File: src/rtl/counter_run_controller.sv
// counter_run_controller: runs a single up/down count from a start value to a
// terminal value. The count advances once every (prescale+1) cycles. The run
// can be paused or aborted, and a one-cycle done pulse marks normal completion.
module counter_run_controller #(
    parameter int WIDTH    = 8,
    parameter int PS_WIDTH = 4
) (
    input  logic                clk,
    input  logic                reset,
    input  logic                cmd_valid,
    output logic                cmd_ready,
    input  logic [WIDTH-1:0]    cmd_start_val,
    input  logic [WIDTH-1:0]    cmd_term_val,
    input  logic [PS_WIDTH-1:0] cmd_prescale,
    input  logic                cmd_down,
    input  logic                pause,
    input  logic                abort,
    output logic [WIDTH-1:0]    count_out,
    output logic                busy,
    output logic                done,
    output logic [1:0]          state_out
);

    typedef enum logic [1:0] {
        ST_IDLE  = 2'd0,
        ST_RUN   = 2'd1,
        ST_PAUSE = 2'd2,
        ST_DONE  = 2'd3
    } state_t;

    state_t              state_q, state_d;
    logic [WIDTH-1:0]    count_q, count_d;
    logic [WIDTH-1:0]    term_q, term_d;
    logic [PS_WIDTH-1:0] pc_q, pc_d;
    logic [PS_WIDTH-1:0] ps_q, ps_d;
    logic                down_q, down_d;

    logic [WIDTH-1:0]    step_val;
    logic                pc_wrap;

    // Value the count would take after one step, and whether this edge is a step edge
    always_comb begin
        step_val = down_q ? (count_q - WIDTH'(1)) : (count_q + WIDTH'(1));
        pc_wrap  = (pc_q == ps_q);
    end

    // Next-state and datapath decisions; everything holds unless a rule below changes it
    always_comb begin
        state_d = state_q;
        count_d = count_q;
        term_d  = term_q;
        pc_d    = pc_q;
        ps_d    = ps_q;
        down_d  = down_q;

        case (state_q)
            ST_IDLE: begin
                if (cmd_valid) begin
                    term_d  = cmd_term_val;
                    ps_d    = cmd_prescale;
                    down_d  = cmd_down;
                    count_d = cmd_start_val;
                    pc_d    = '0;
                    state_d = ST_RUN;
                end
            end
            ST_RUN: begin
                if (abort) begin
                    state_d = ST_IDLE;
                end else if (count_q == term_q) begin
                    state_d = ST_DONE;
                end else if (pause) begin
                    state_d = ST_PAUSE;
                end else if (pc_wrap) begin
                    pc_d    = '0;
                    count_d = step_val;
                end else begin
                    pc_d = pc_q + PS_WIDTH'(1);
                end
            end
            ST_PAUSE: begin
                // The release edge counts as a normal run edge, so a pause of N
                // cycles delays completion by exactly N cycles. The count cannot
                // sit at the terminal value here, since that check wins over pause.
                if (abort) begin
                    state_d = ST_IDLE;
                end else if (!pause) begin
                    state_d = ST_RUN;
                    if (pc_wrap) begin
                        pc_d    = '0;
                        count_d = step_val;
                    end else begin
                        pc_d = pc_q + PS_WIDTH'(1);
                    end
                end
            end
            ST_DONE: begin
                state_d = ST_IDLE;
            end
            default: begin
                state_d = ST_IDLE;
            end
        endcase
    end

    // State and datapath registers, cleared asynchronously while reset is low
    always_ff @(posedge clk or negedge reset) begin
        if (!reset) begin
            state_q <= ST_IDLE;
            count_q <= '0;
            term_q  <= '0;
            pc_q    <= '0;
            ps_q    <= '0;
            down_q  <= 1'b0;
        end else begin
            state_q <= state_d;
            count_q <= count_d;
            term_q  <= term_d;
            pc_q    <= pc_d;
            ps_q    <= ps_d;
            down_q  <= down_d;
        end
    end

    assign cmd_ready = (state_q == ST_IDLE);
    assign busy      = (state_q == ST_RUN) || (state_q == ST_PAUSE);
    assign done      = (state_q == ST_DONE);
    assign count_out = count_q;
    assign state_out = state_q;

endmodule

File: config.mk
export PLATFORM = asap7
export DESIGN_NAME = counter_run_controller
export DESIGN_NICKNAME = d
export VERILOG_FILES = /design/src/rtl/counter_run_controller.sv
export SDC_FILE = /design/constraint.sdc
export NUM_CORES = 1
export LEC_CHECK = 0
export BUFFER_PORTS_ARGS = -buffer_cell BUFx2_ASAP7_75t_R
export CAP_MARGIN = 15
export CORE_MARGIN = 1
export CORE_UTILIZATION = 50
export CORNER = TC
export DETAILED_ROUTE_END_ITERATION = 10
export PLACE_DENSITY = 0.84
export SLEW_MARGIN = 20
export SYNTH_ARGS = -nofsm -noshare
export SYNTH_HDL_FRONTEND = slang
export SYNTH_SLANG_ARGS = --single-unit
File: constraint.sdc
# times in ps, capacitances in fF
create_clock -name clk -period 250 [get_ports clk]
set_input_delay 12.5 -clock clk [delete_from_list [all_inputs] [get_ports clk]]
set_output_delay 12.5 -clock clk [all_outputs]
set_load 10 [all_outputs]
Word-level counts from Yosys, hierarchy flattened
Cells that the tools add are included.
{"block": "classes", "n_addsub": 3, "n_eq_ne": 11, "mux": 22, "reduce_logical": 6}
{"operator": "$mux 8", "count": 7}
{"operator": "$mux 4", "count": 6}
{"operator": "$pmux 8 s3", "count": 1}
{"operator": "$mux 2", "count": 6}
{"operator": "$pmux 4 s3", "count": 1}
{"operator": "$add 8x1->8 const B", "count": 1}
{"operator": "$eq 8x8->1", "count": 1}
{"operator": "$ne 2x2->1 const B", "count": 4}
{"operator": "$pmux 2 s4", "count": 1}
{"operator": "$sub 8x1->8 const B", "count": 1}
{"operator": "$reduce_and 5->1", "count": 1}
{"operator": "$add 4x1->4 const B", "count": 1}
{"operator": "$eq 2x2->1 const B", "count": 2}
{"operator": "$eq 4x4->1", "count": 1}
{"operator": "$ne 4x4->1 const B", "count": 1}
{"operator": "$ne 3x3->1 const B", "count": 1}
{"operator": "$reduce_and 3->1", "count": 1}
{"operator": "$reduce_bool 3->1", "count": 1}
{"operator": "$eq 2x1->1 const B", "count": 1}
{"operator": "$logic_not 2->1", "count": 1}
{"operator": "$reduce_and 2->1", "count": 1}
{"operator": "$logic_or 1x1->1", "count": 1}
{"block": "totals", "register_bits": 27, "in_bits": 26, "out_inout_bits": 13, "wordCells": 48}

Logic depth before layout (Yosys ltp)
Gate-level depths: netlist (run 1).
{"block": "logic_depth", "ltp_word": 7, "depth_mapped": 8, "mapped_depth_nobuf": 7}

Worst setup path before layout (run 1)
OpenSTA, ideal clock, no wires.
{"block": "synth_timing", "path_kind": "flip-flop to flip-flop", "from": "register count_q[1] (netlist: count_out[1])", "to": "register count_q[6] (netlist: count_out[6])", "setup_time_ps": 27.3, "arrival_ps": 314.1, "t_required_ps": 222.7, "path_slack_ps": -91.5, "stages_incl_launch_ff": 8, "path_buffers": 0, "period_less_slack_ps": 341.5, "path_cell_list": "DFFASRHQNx1 > INVx1 > FAx1 > AND4x1 > OA21x2 > OR3x1 > AND3x1 > OAI22x1"}
{"block": "synth_via", "elab_chain_cells": 7, "elab_cells_between_ends": 12, "classes_between": "add/sub (2); eq/ne (2); mux (7); reduce/logical (1)"}
{"item": "start: declaration", "line_no": "32", "source": "logic [WIDTH-1:0] count_q, count_d;"}
{"item": "start signal: assignment", "line_no": "117", "source": "count_q <= count_d;"}
{"item": "$add 8x1->8 or $sub 8x1->8 (tied branches)", "line_no": "43", "source": "step_val = down_q ? (count_q - WIDTH'(1)) : (count_q + WIDTH'(1));"}
{"item": "$mux 8", "line_no": "43"}
{"item": "$mux 8", "line_no": "74, 89"}
{"item": "$mux 8", "line_no": "87", "source": "end else if (!pause) begin"}
{"item": "$mux 8", "line_no": "70", "source": "end else if (count_q == term_q) begin"}
{"item": "$mux 8", "line_no": "68", "source": "if (abort) begin"}
{"item": "$pmux 8 s3", "line_no": "56", "source": "case (state_q)"}
Several ways; a longest one is shown, not always the timed one. The select of a mux whose other input is x is not followed.
A chain may end at the register's enable or synchronous reset.

Worst setup path after layout (run 1)
{"block": "layout_timing", "from": "register count_q[0] (netlist: count_out[0])", "to": "register count_q[3] (netlist: count_out[3])"}
Same word-level chain as after synthesis.

==> qor.yml, run 1 <==
slew_viol_final: 0
drive_gt1_share_pct: 55.0
worst_slack_ps: -41.1
synth_area_leaders: "DFFASRHQNx1 (37%), NOR2x1 (7.2%), AO21x1 (6.6%), XNOR2x2 (6.3%), OR3x1 (3.1%)"
drt.antenna.violating_nets: 0
rsz0062_at_grt: "yes"
worstRegToRegCells: 7
grt_max_degree: 28
cts_sinks: 27
root_buffer: "BUFx2"
start_util_pct: 51.5
synth_warnings: 1
synth_cell_types: 39
wl_per_cell_um: 1.56
nNetsFinal: 379
clk_latency_ps: 52
rrSetupSlack_ps: -41
synthTopCellsByCount: "DFFASRHQNx1 (27), NOR2x1 (23), AO21x1 (21)"
syn_inst: 201
die_w_um: 9.48
synth_flop_cell: "DFFASRHQNx1"
netlist.area_leader.share_pct: 36.6
grt_use_m2_pct: 17.8
fin_skew_ps: 5.61
cap_viol_max_count: 0
max_slew.worst_pin.slew_ps: 122
cp-end-kind: "register"
reg2reg_to: "count_out[3]"
async_flop_share_pct: 100
worst_setup_path_start_kind: "register"
viasPerCell: 6.20
hold_violations: 0
period_needed_ps: 291
grt-busiest-layer: "M3"
place_hpwl_um: 460
status: "finished with violations"
synth_area_um2: 28.0
grt_pass1_wl_um: 1010
hold_path.class: "in -> async"
setup_viol_count_final: 14
vias: 2510
fin_cells: 405
syn_to_final_growth_pct: 46.8
clk_pin_slew_worst_paths_ps: 45
reg2reg_from: "count_out[0]"
grt_use_m4_pct: 2.48
initialDrtViolationCount: 84
ir_worst_vdd_v: 0.00559
ioPinCount: 39
cts_buffers: 3
fmax_mhz: 3440
fill_cells: 252
wirelength_um: 632
fp-row-count: 27
drcViolationCount: 0
yosys.area.top_type: "DFFASRHQNx1"
grt_usage_pct: 8.74
dieArea_um2: 89.9
grt_pass1_vias: 2315
syn_area_per_cell_um2: 0.139
dr.pass1.iters: 4
clock_path_buffers: 2
period_share_pct: 116
path_max_fanout: 5
gr-usage-m3_pct: 19.5
antenna_cells: 0
die_y_um: 9.48
routabilityCongestion: 0.534
required_ps: 283
cp.arrival_ps: 324
holdWs_ps: 0.833
path_class: "reg -> reg"
violations: "setup timing"
finish.utilization_pct: 75.7
core_um2: 54.3
synth_most_common_cell: "DFFASRHQNx1"
placed_cells: 348
h-tree-depth: 1
yosysSeqAreaShare_pct: 36.6
grt-ovfl-total: 0
slew_headroom_pct: 61.9
power_density_nw_per_um2: 22600
cts_tree: "built"
port-buffer-count: 38
p_leak_nw: 31.9
ys_ff_latch: 27
[how the worst max path moves through the flow]
stage                      start      endpoint  slack (ps)
finish              count_out[0]  count_out[3]         -41
global route        state_out[1]  count_out[0]         -45
CTS                 count_out[0]  count_out[4]         -38
detailed placement  state_out[1]       pc_q[2]         -40
global placement    state_out[1]       pc_q[2]         -34
floorplan           count_out[1]  count_out[4]         -43
[cell usage in the layout, fill, tap and decap left out, types with 10 or more instances in the layout]
cell type | Yosys | final
BUFx2 | 4 | 77
BUFx3 | 3 | 51
DFFASRHQNx1 | 27 | 27
TIEHIx1 | 1 | 27
NOR2x1 | 23 | 22
AO21x1 | 21 | 21
INVx1 | 16 | 13
XNOR2x2 | 11 | 11
OR3x1 | 10 | 10
[area by class of cell]
cell class / count / area [um^2] / share of cell area [%]
Tie cell: 27 / 1.18 / 2.87
Inverter: 19 / 1.05 / 2.55
Clock buffer: 4 / 0.292 / 0.709
Tap cell: 54 / 1.57 / 3.83
Sequential cell: 27 / 10.2 / 24.9
Timing Repair Buffer: 133 / 11.2 / 27.3
Multi-Input combinational cell: 141 / 15.6 / 37.9
[power breakdown]
group	internal [mW]	switching, mW
sequential	0.169	0.0387
clock	0.0164	0.0371
combinational	0.337	0.330
[worst max-delay path, stage by stage (launching register included)]
cell	delay, ps
DFFASRHQNx1	73
BUFx3	26
XNOR2x2	29
AND4x1	32
AO32x2	42
BUFx6f	22
AO211x2	21
AO32x1	26
[flip-flops by register name (all words and copies together), names as in the netlist]
name       count
term_q         8
state_out      2
count_out      8
pc_q           4
down_q         1
ps_q           4
[cells by family (layout without fill, tap and decap cells)]
kind of cell | after synthesis | in the layout | synth area share [%]
other | 1 | 27 | 0.156
AND/OR/NAND/NOR | 71 | 71 | 24.2
buffers and inverters | 33 | 156 | 8.54
AO/OA/AOI/OAI | 52 | 53 | 20.7
adder cells (fa/ha/maj) | 1 | 1 | 0.729
flip-flops | 27 | 27 | 36.6
XOR/XNOR | 16 | 16 | 9.17
[repair_timing]
item | in CTS | in global routing
endpoints found under the setup margin | 13 | 13
gates resized for setup | 10 | 5
setup buffers | 8 | 6
cloned | 1 | 0
hold buffers | 38 | 0
hold endpoints to repair | 48 | 0
pin swaps | 14 | 13
[metal layers]
metal | wire length [um] | share of wire [%]
M7 | 0 | 0
M6 | 0 | 0
M5 | 20 | 3.2
M4 | 73 | 12
M3 | 336 | 53
M2 | 202 | 32
[per-stage QoR]
stage	TNS (ps)	worst slack [ps]	cell area, um^2	power [mW]
2_1_floorplan	-297	-42.5	29.4	0.679
3_3_place_gp	-341	-34.4	36.2	0.807
3_5_place_dp	-384	-40.5	36.2	0.816
4_1_cts	-377	-37.8	40.5	0.909
5_1_grt	-474	-44.7	41.1	0.953
6_report	-412	-41.1	41.1	0.928
(Power assumes the default switching activity.)
==> run 2, diff against run 1 <==
--- a/config.mk
+++ b/config.mk
@@ -10,8 +10,9 @@
 export CORE_MARGIN = 1
 export CORE_UTILIZATION = 50
 export CORNER = TC
+export CTS_BUF_LIST = BUFx8_ASAP7_75t_R
 export DETAILED_ROUTE_END_ITERATION = 10
-export PLACE_DENSITY = 0.84
+export PLACE_DENSITY = 0.81
 export SLEW_MARGIN = 20
 export SYNTH_ARGS = -nofsm -noshare
 export SYNTH_HDL_FRONTEND = slang
==> constraint.sdc (replaced) <==
# times in ps, capacitances in fF
create_clock -name clk -period 280 [get_ports clk]
set_input_delay 14 -clock clk [delete_from_list [all_inputs] [get_ports clk]]
set_output_delay 14 -clock clk [all_outputs]
set_load 10 [all_outputs]
==> run 2 against run 1 <==
The flow still finishes with violations (setup timing). Clock skew fell by 3.2 ps. Sequential power decreased by 11%. First-iteration DRC count fell by 51%. Total power fell by 13%. Via count is 8.6% lower. Highest routed layer unchanged.
==> qor.yml, run 2 (synthesis results as in run 1) <==
cts_tree: "built"
worstRegToRegCells: 6  # -1
clock_path_buffers: 2  # unchanged
core_um2: 54.3  # unchanged
wirelength_um: 603  # -4.6%
syn_to_final_growth_pct: 36.6
post-place-ws_ps: -4.34  # +36.1 ps
cap_viol_max_count: 0  # unchanged
cp-end-kind: "register"
placed_cells: 341  # -2.0%
root_buffer: "BUFx8"
hold_path.class: "in -> reg"
h-tree-depth: 1  # unchanged
rsz0062_at_grt: "yes"
seq_area_um2: 10.2  # unchanged
setup_viol_count_final: 4  # -10
grt_pass1_vias: 2197  # -5.1%
path_class: "reg -> reg"
start_util_pct: 51.5  # unchanged
final_common_cell: "BUFx2"
ir_worst_vdd_v: 0.00494  # -12%
critical-path-slowest-cell: "DFFASRHQNx1"
routabilityCongestion: 0.538  # +0.84%
min_to: "ps_q[0]"
fill_cells: 271  # +7.5%
grt_use_m2_pct: 19.0  # +1.2 points
required_ps: 322  # +39 ps
vias: 2294  # -8.6%
grt_usage_pct: 8.55  # -0.19 points
slowest_delay_ps: 72  # about the same
antenna_cells: 0  # unchanged
power_mw: 0.811  # -13%
viasPerCell: 6.17  # -0.50%
path_max_fanout: 6  # +1
hold_violations: 0  # unchanged
grt-busiest-layer: "M2"
cts_buffers: 3  # unchanged
die_w_um: 9.48  # unchanged
period_share_pct: 101  # -15 points
nNetsFinal: 346  # -8.7%
drt.antenna.violating_nets: 0  # unchanged
grt_pass1_wl_um: 987  # -1.8%
dr.pass1.iters: 4  # unchanged
rrSetupSlack_ps: -3  # +38 ps
die_y_um: 9.48  # unchanged
slew_viol_final: 0  # unchanged
grt-ovfl-total: 0  # unchanged
status: "finished with violations"
worst_setup_path_start_kind: "register"
slew_headroom_pct: 62.7  # +0.77 points
dieArea_um2: 89.9  # unchanged
fin_cells: 372  # -8.1%
port-buffer-count: 38  # unchanged
max_slew.worst_pin.slew_ps: 119  # -2.47 ps
grt_use_m4_pct: 2.39  # -0.092 points
drcViolationCount: 0  # unchanged
cp-startpoint: "state_out[1]"
initialDrtViolationCount: 41  # -51%
gr-usage-m3_pct: 17.5  # -2.0 points
hp-start: "cmd_prescale[0]"
cp.arrival_ps: 325  # about the same
reg2reg_to: "count_out[0]"
ioPinCount: 39  # unchanged
drive_gt1_share_pct: 50.0  # -5.0 points
fp-row-count: 27  # unchanged
wl_per_cell_um: 1.62  # +3.9%
fin_skew_ps: 2.46  # -3.16 ps
violations: "setup timing"
multi_input_area_um2: 15.4  # -0.75%
fmax_mhz: 3540  # +2.9%
grt_max_degree: 28  # unchanged
worst_slack_ps: -2.79  # +38.3 ps
reg2reg_from: "state_out[1]"
timing.critical_path.buf_inv: 2  # unchanged
cts_sinks: 27  # unchanged
clk_latency_ps: 48  # -4 ps
hold-path-cell-count: 3
place_hpwl_um: 442  # -3.9%
path_cells: "BUFx6f, INVx5, OR4x2, AO32x2, OR4x1, OA211x2"
clk_pin_slew_worst_paths_ps: 20  # -25 ps
period_needed_ps: 283  # -8.26 ps
p_leak_nw: 28.1  # -12%
power_density_nw_per_um2: 21200  # -6.1%
path_delay_family: "compound AO/OA/AOI/OAI gates"
mostFrequentLayoutCells: "BUFx2 (56), BUFx3 (39), DFFASRHQNx1 (27), TIEHIx1 (27), NOR2x1 (23)"
## run 2: changes by cell type in the layout (fill, tap and decap cells not counted), sizes merged
cell	before	now
BUF	137	103
INV	19	20
## run 2: metal layers
layer / wire length, um / share of wire (%) / vias up
M3: 301 / 50 / 148
M7: 0 / 0 / -
M6: 0 / 0 / 0
M5: 25 / 4.1 / 0
M2: 218 / 36 / 1227
M1: - / - / 894
M4: 58 / 9.6 / 25
## run 2: area by class of cell
class | count | share of cell area [%]
Timing Repair Buffer | 100 | 21.4
Clock buffer | 3 | 1.37
Sequential cell | 27 | 26.8
Clock inverter | 1 | 0.229
Tie cell | 27 | 3.09
Inverter | 19 | 2.63
Tap cell | 54 | 4.12
Multi-Input combinational cell | 141 | 40.4
## run 2: worst min-delay path: cells and delay by family
kind            cells  cell delay [ps]
buf+inv             2               32
compound gates      1               19
## run 2: what timing repair did
item                       4_1_cts  5_1_grt
hold endpoints to repair        42        0
setup buffers                    3        4
hold buffers                    19        0
gates cloned                     1        0
setup endpoints to repair        6        7
gates resized for setup          1        2
pin swaps                        4        3
## run 2: how the worst max path moves through the flow
| stage | to | depth (start not counted) |
|---|---|---|
| detailed placement | count_out[0] | 5 |
| CTS | count_out[0] | 6 |
| global placement | count_out[0] | 5 |
| global route | count_out[4] | 8 |
| floorplan | count_out[4] | 7 |
| finish | count_out[0] | 6 |
## run 2: per-stage QoR
stage	utilization, %	area, um^2	setup TNS, ps	hold slack (ps)
after floorplan	-	29.2	-33.3	-7.16
after global placement	65.2	35.4	-3.32	34.2
after detailed placement	65.2	35.4	-13.9	34.5
after CTS	69.7	37.8	-1.50	1.99
after global routing	70.4	38.2	-16.6	0.660
final	70.4	38.2	-8.11	1.50
## run 2: report_power, final
group	internal (mW)	switching [mW]
clock network	0.0385	0.0391
logic	0.266	0.282
registers	0.152	0.0334
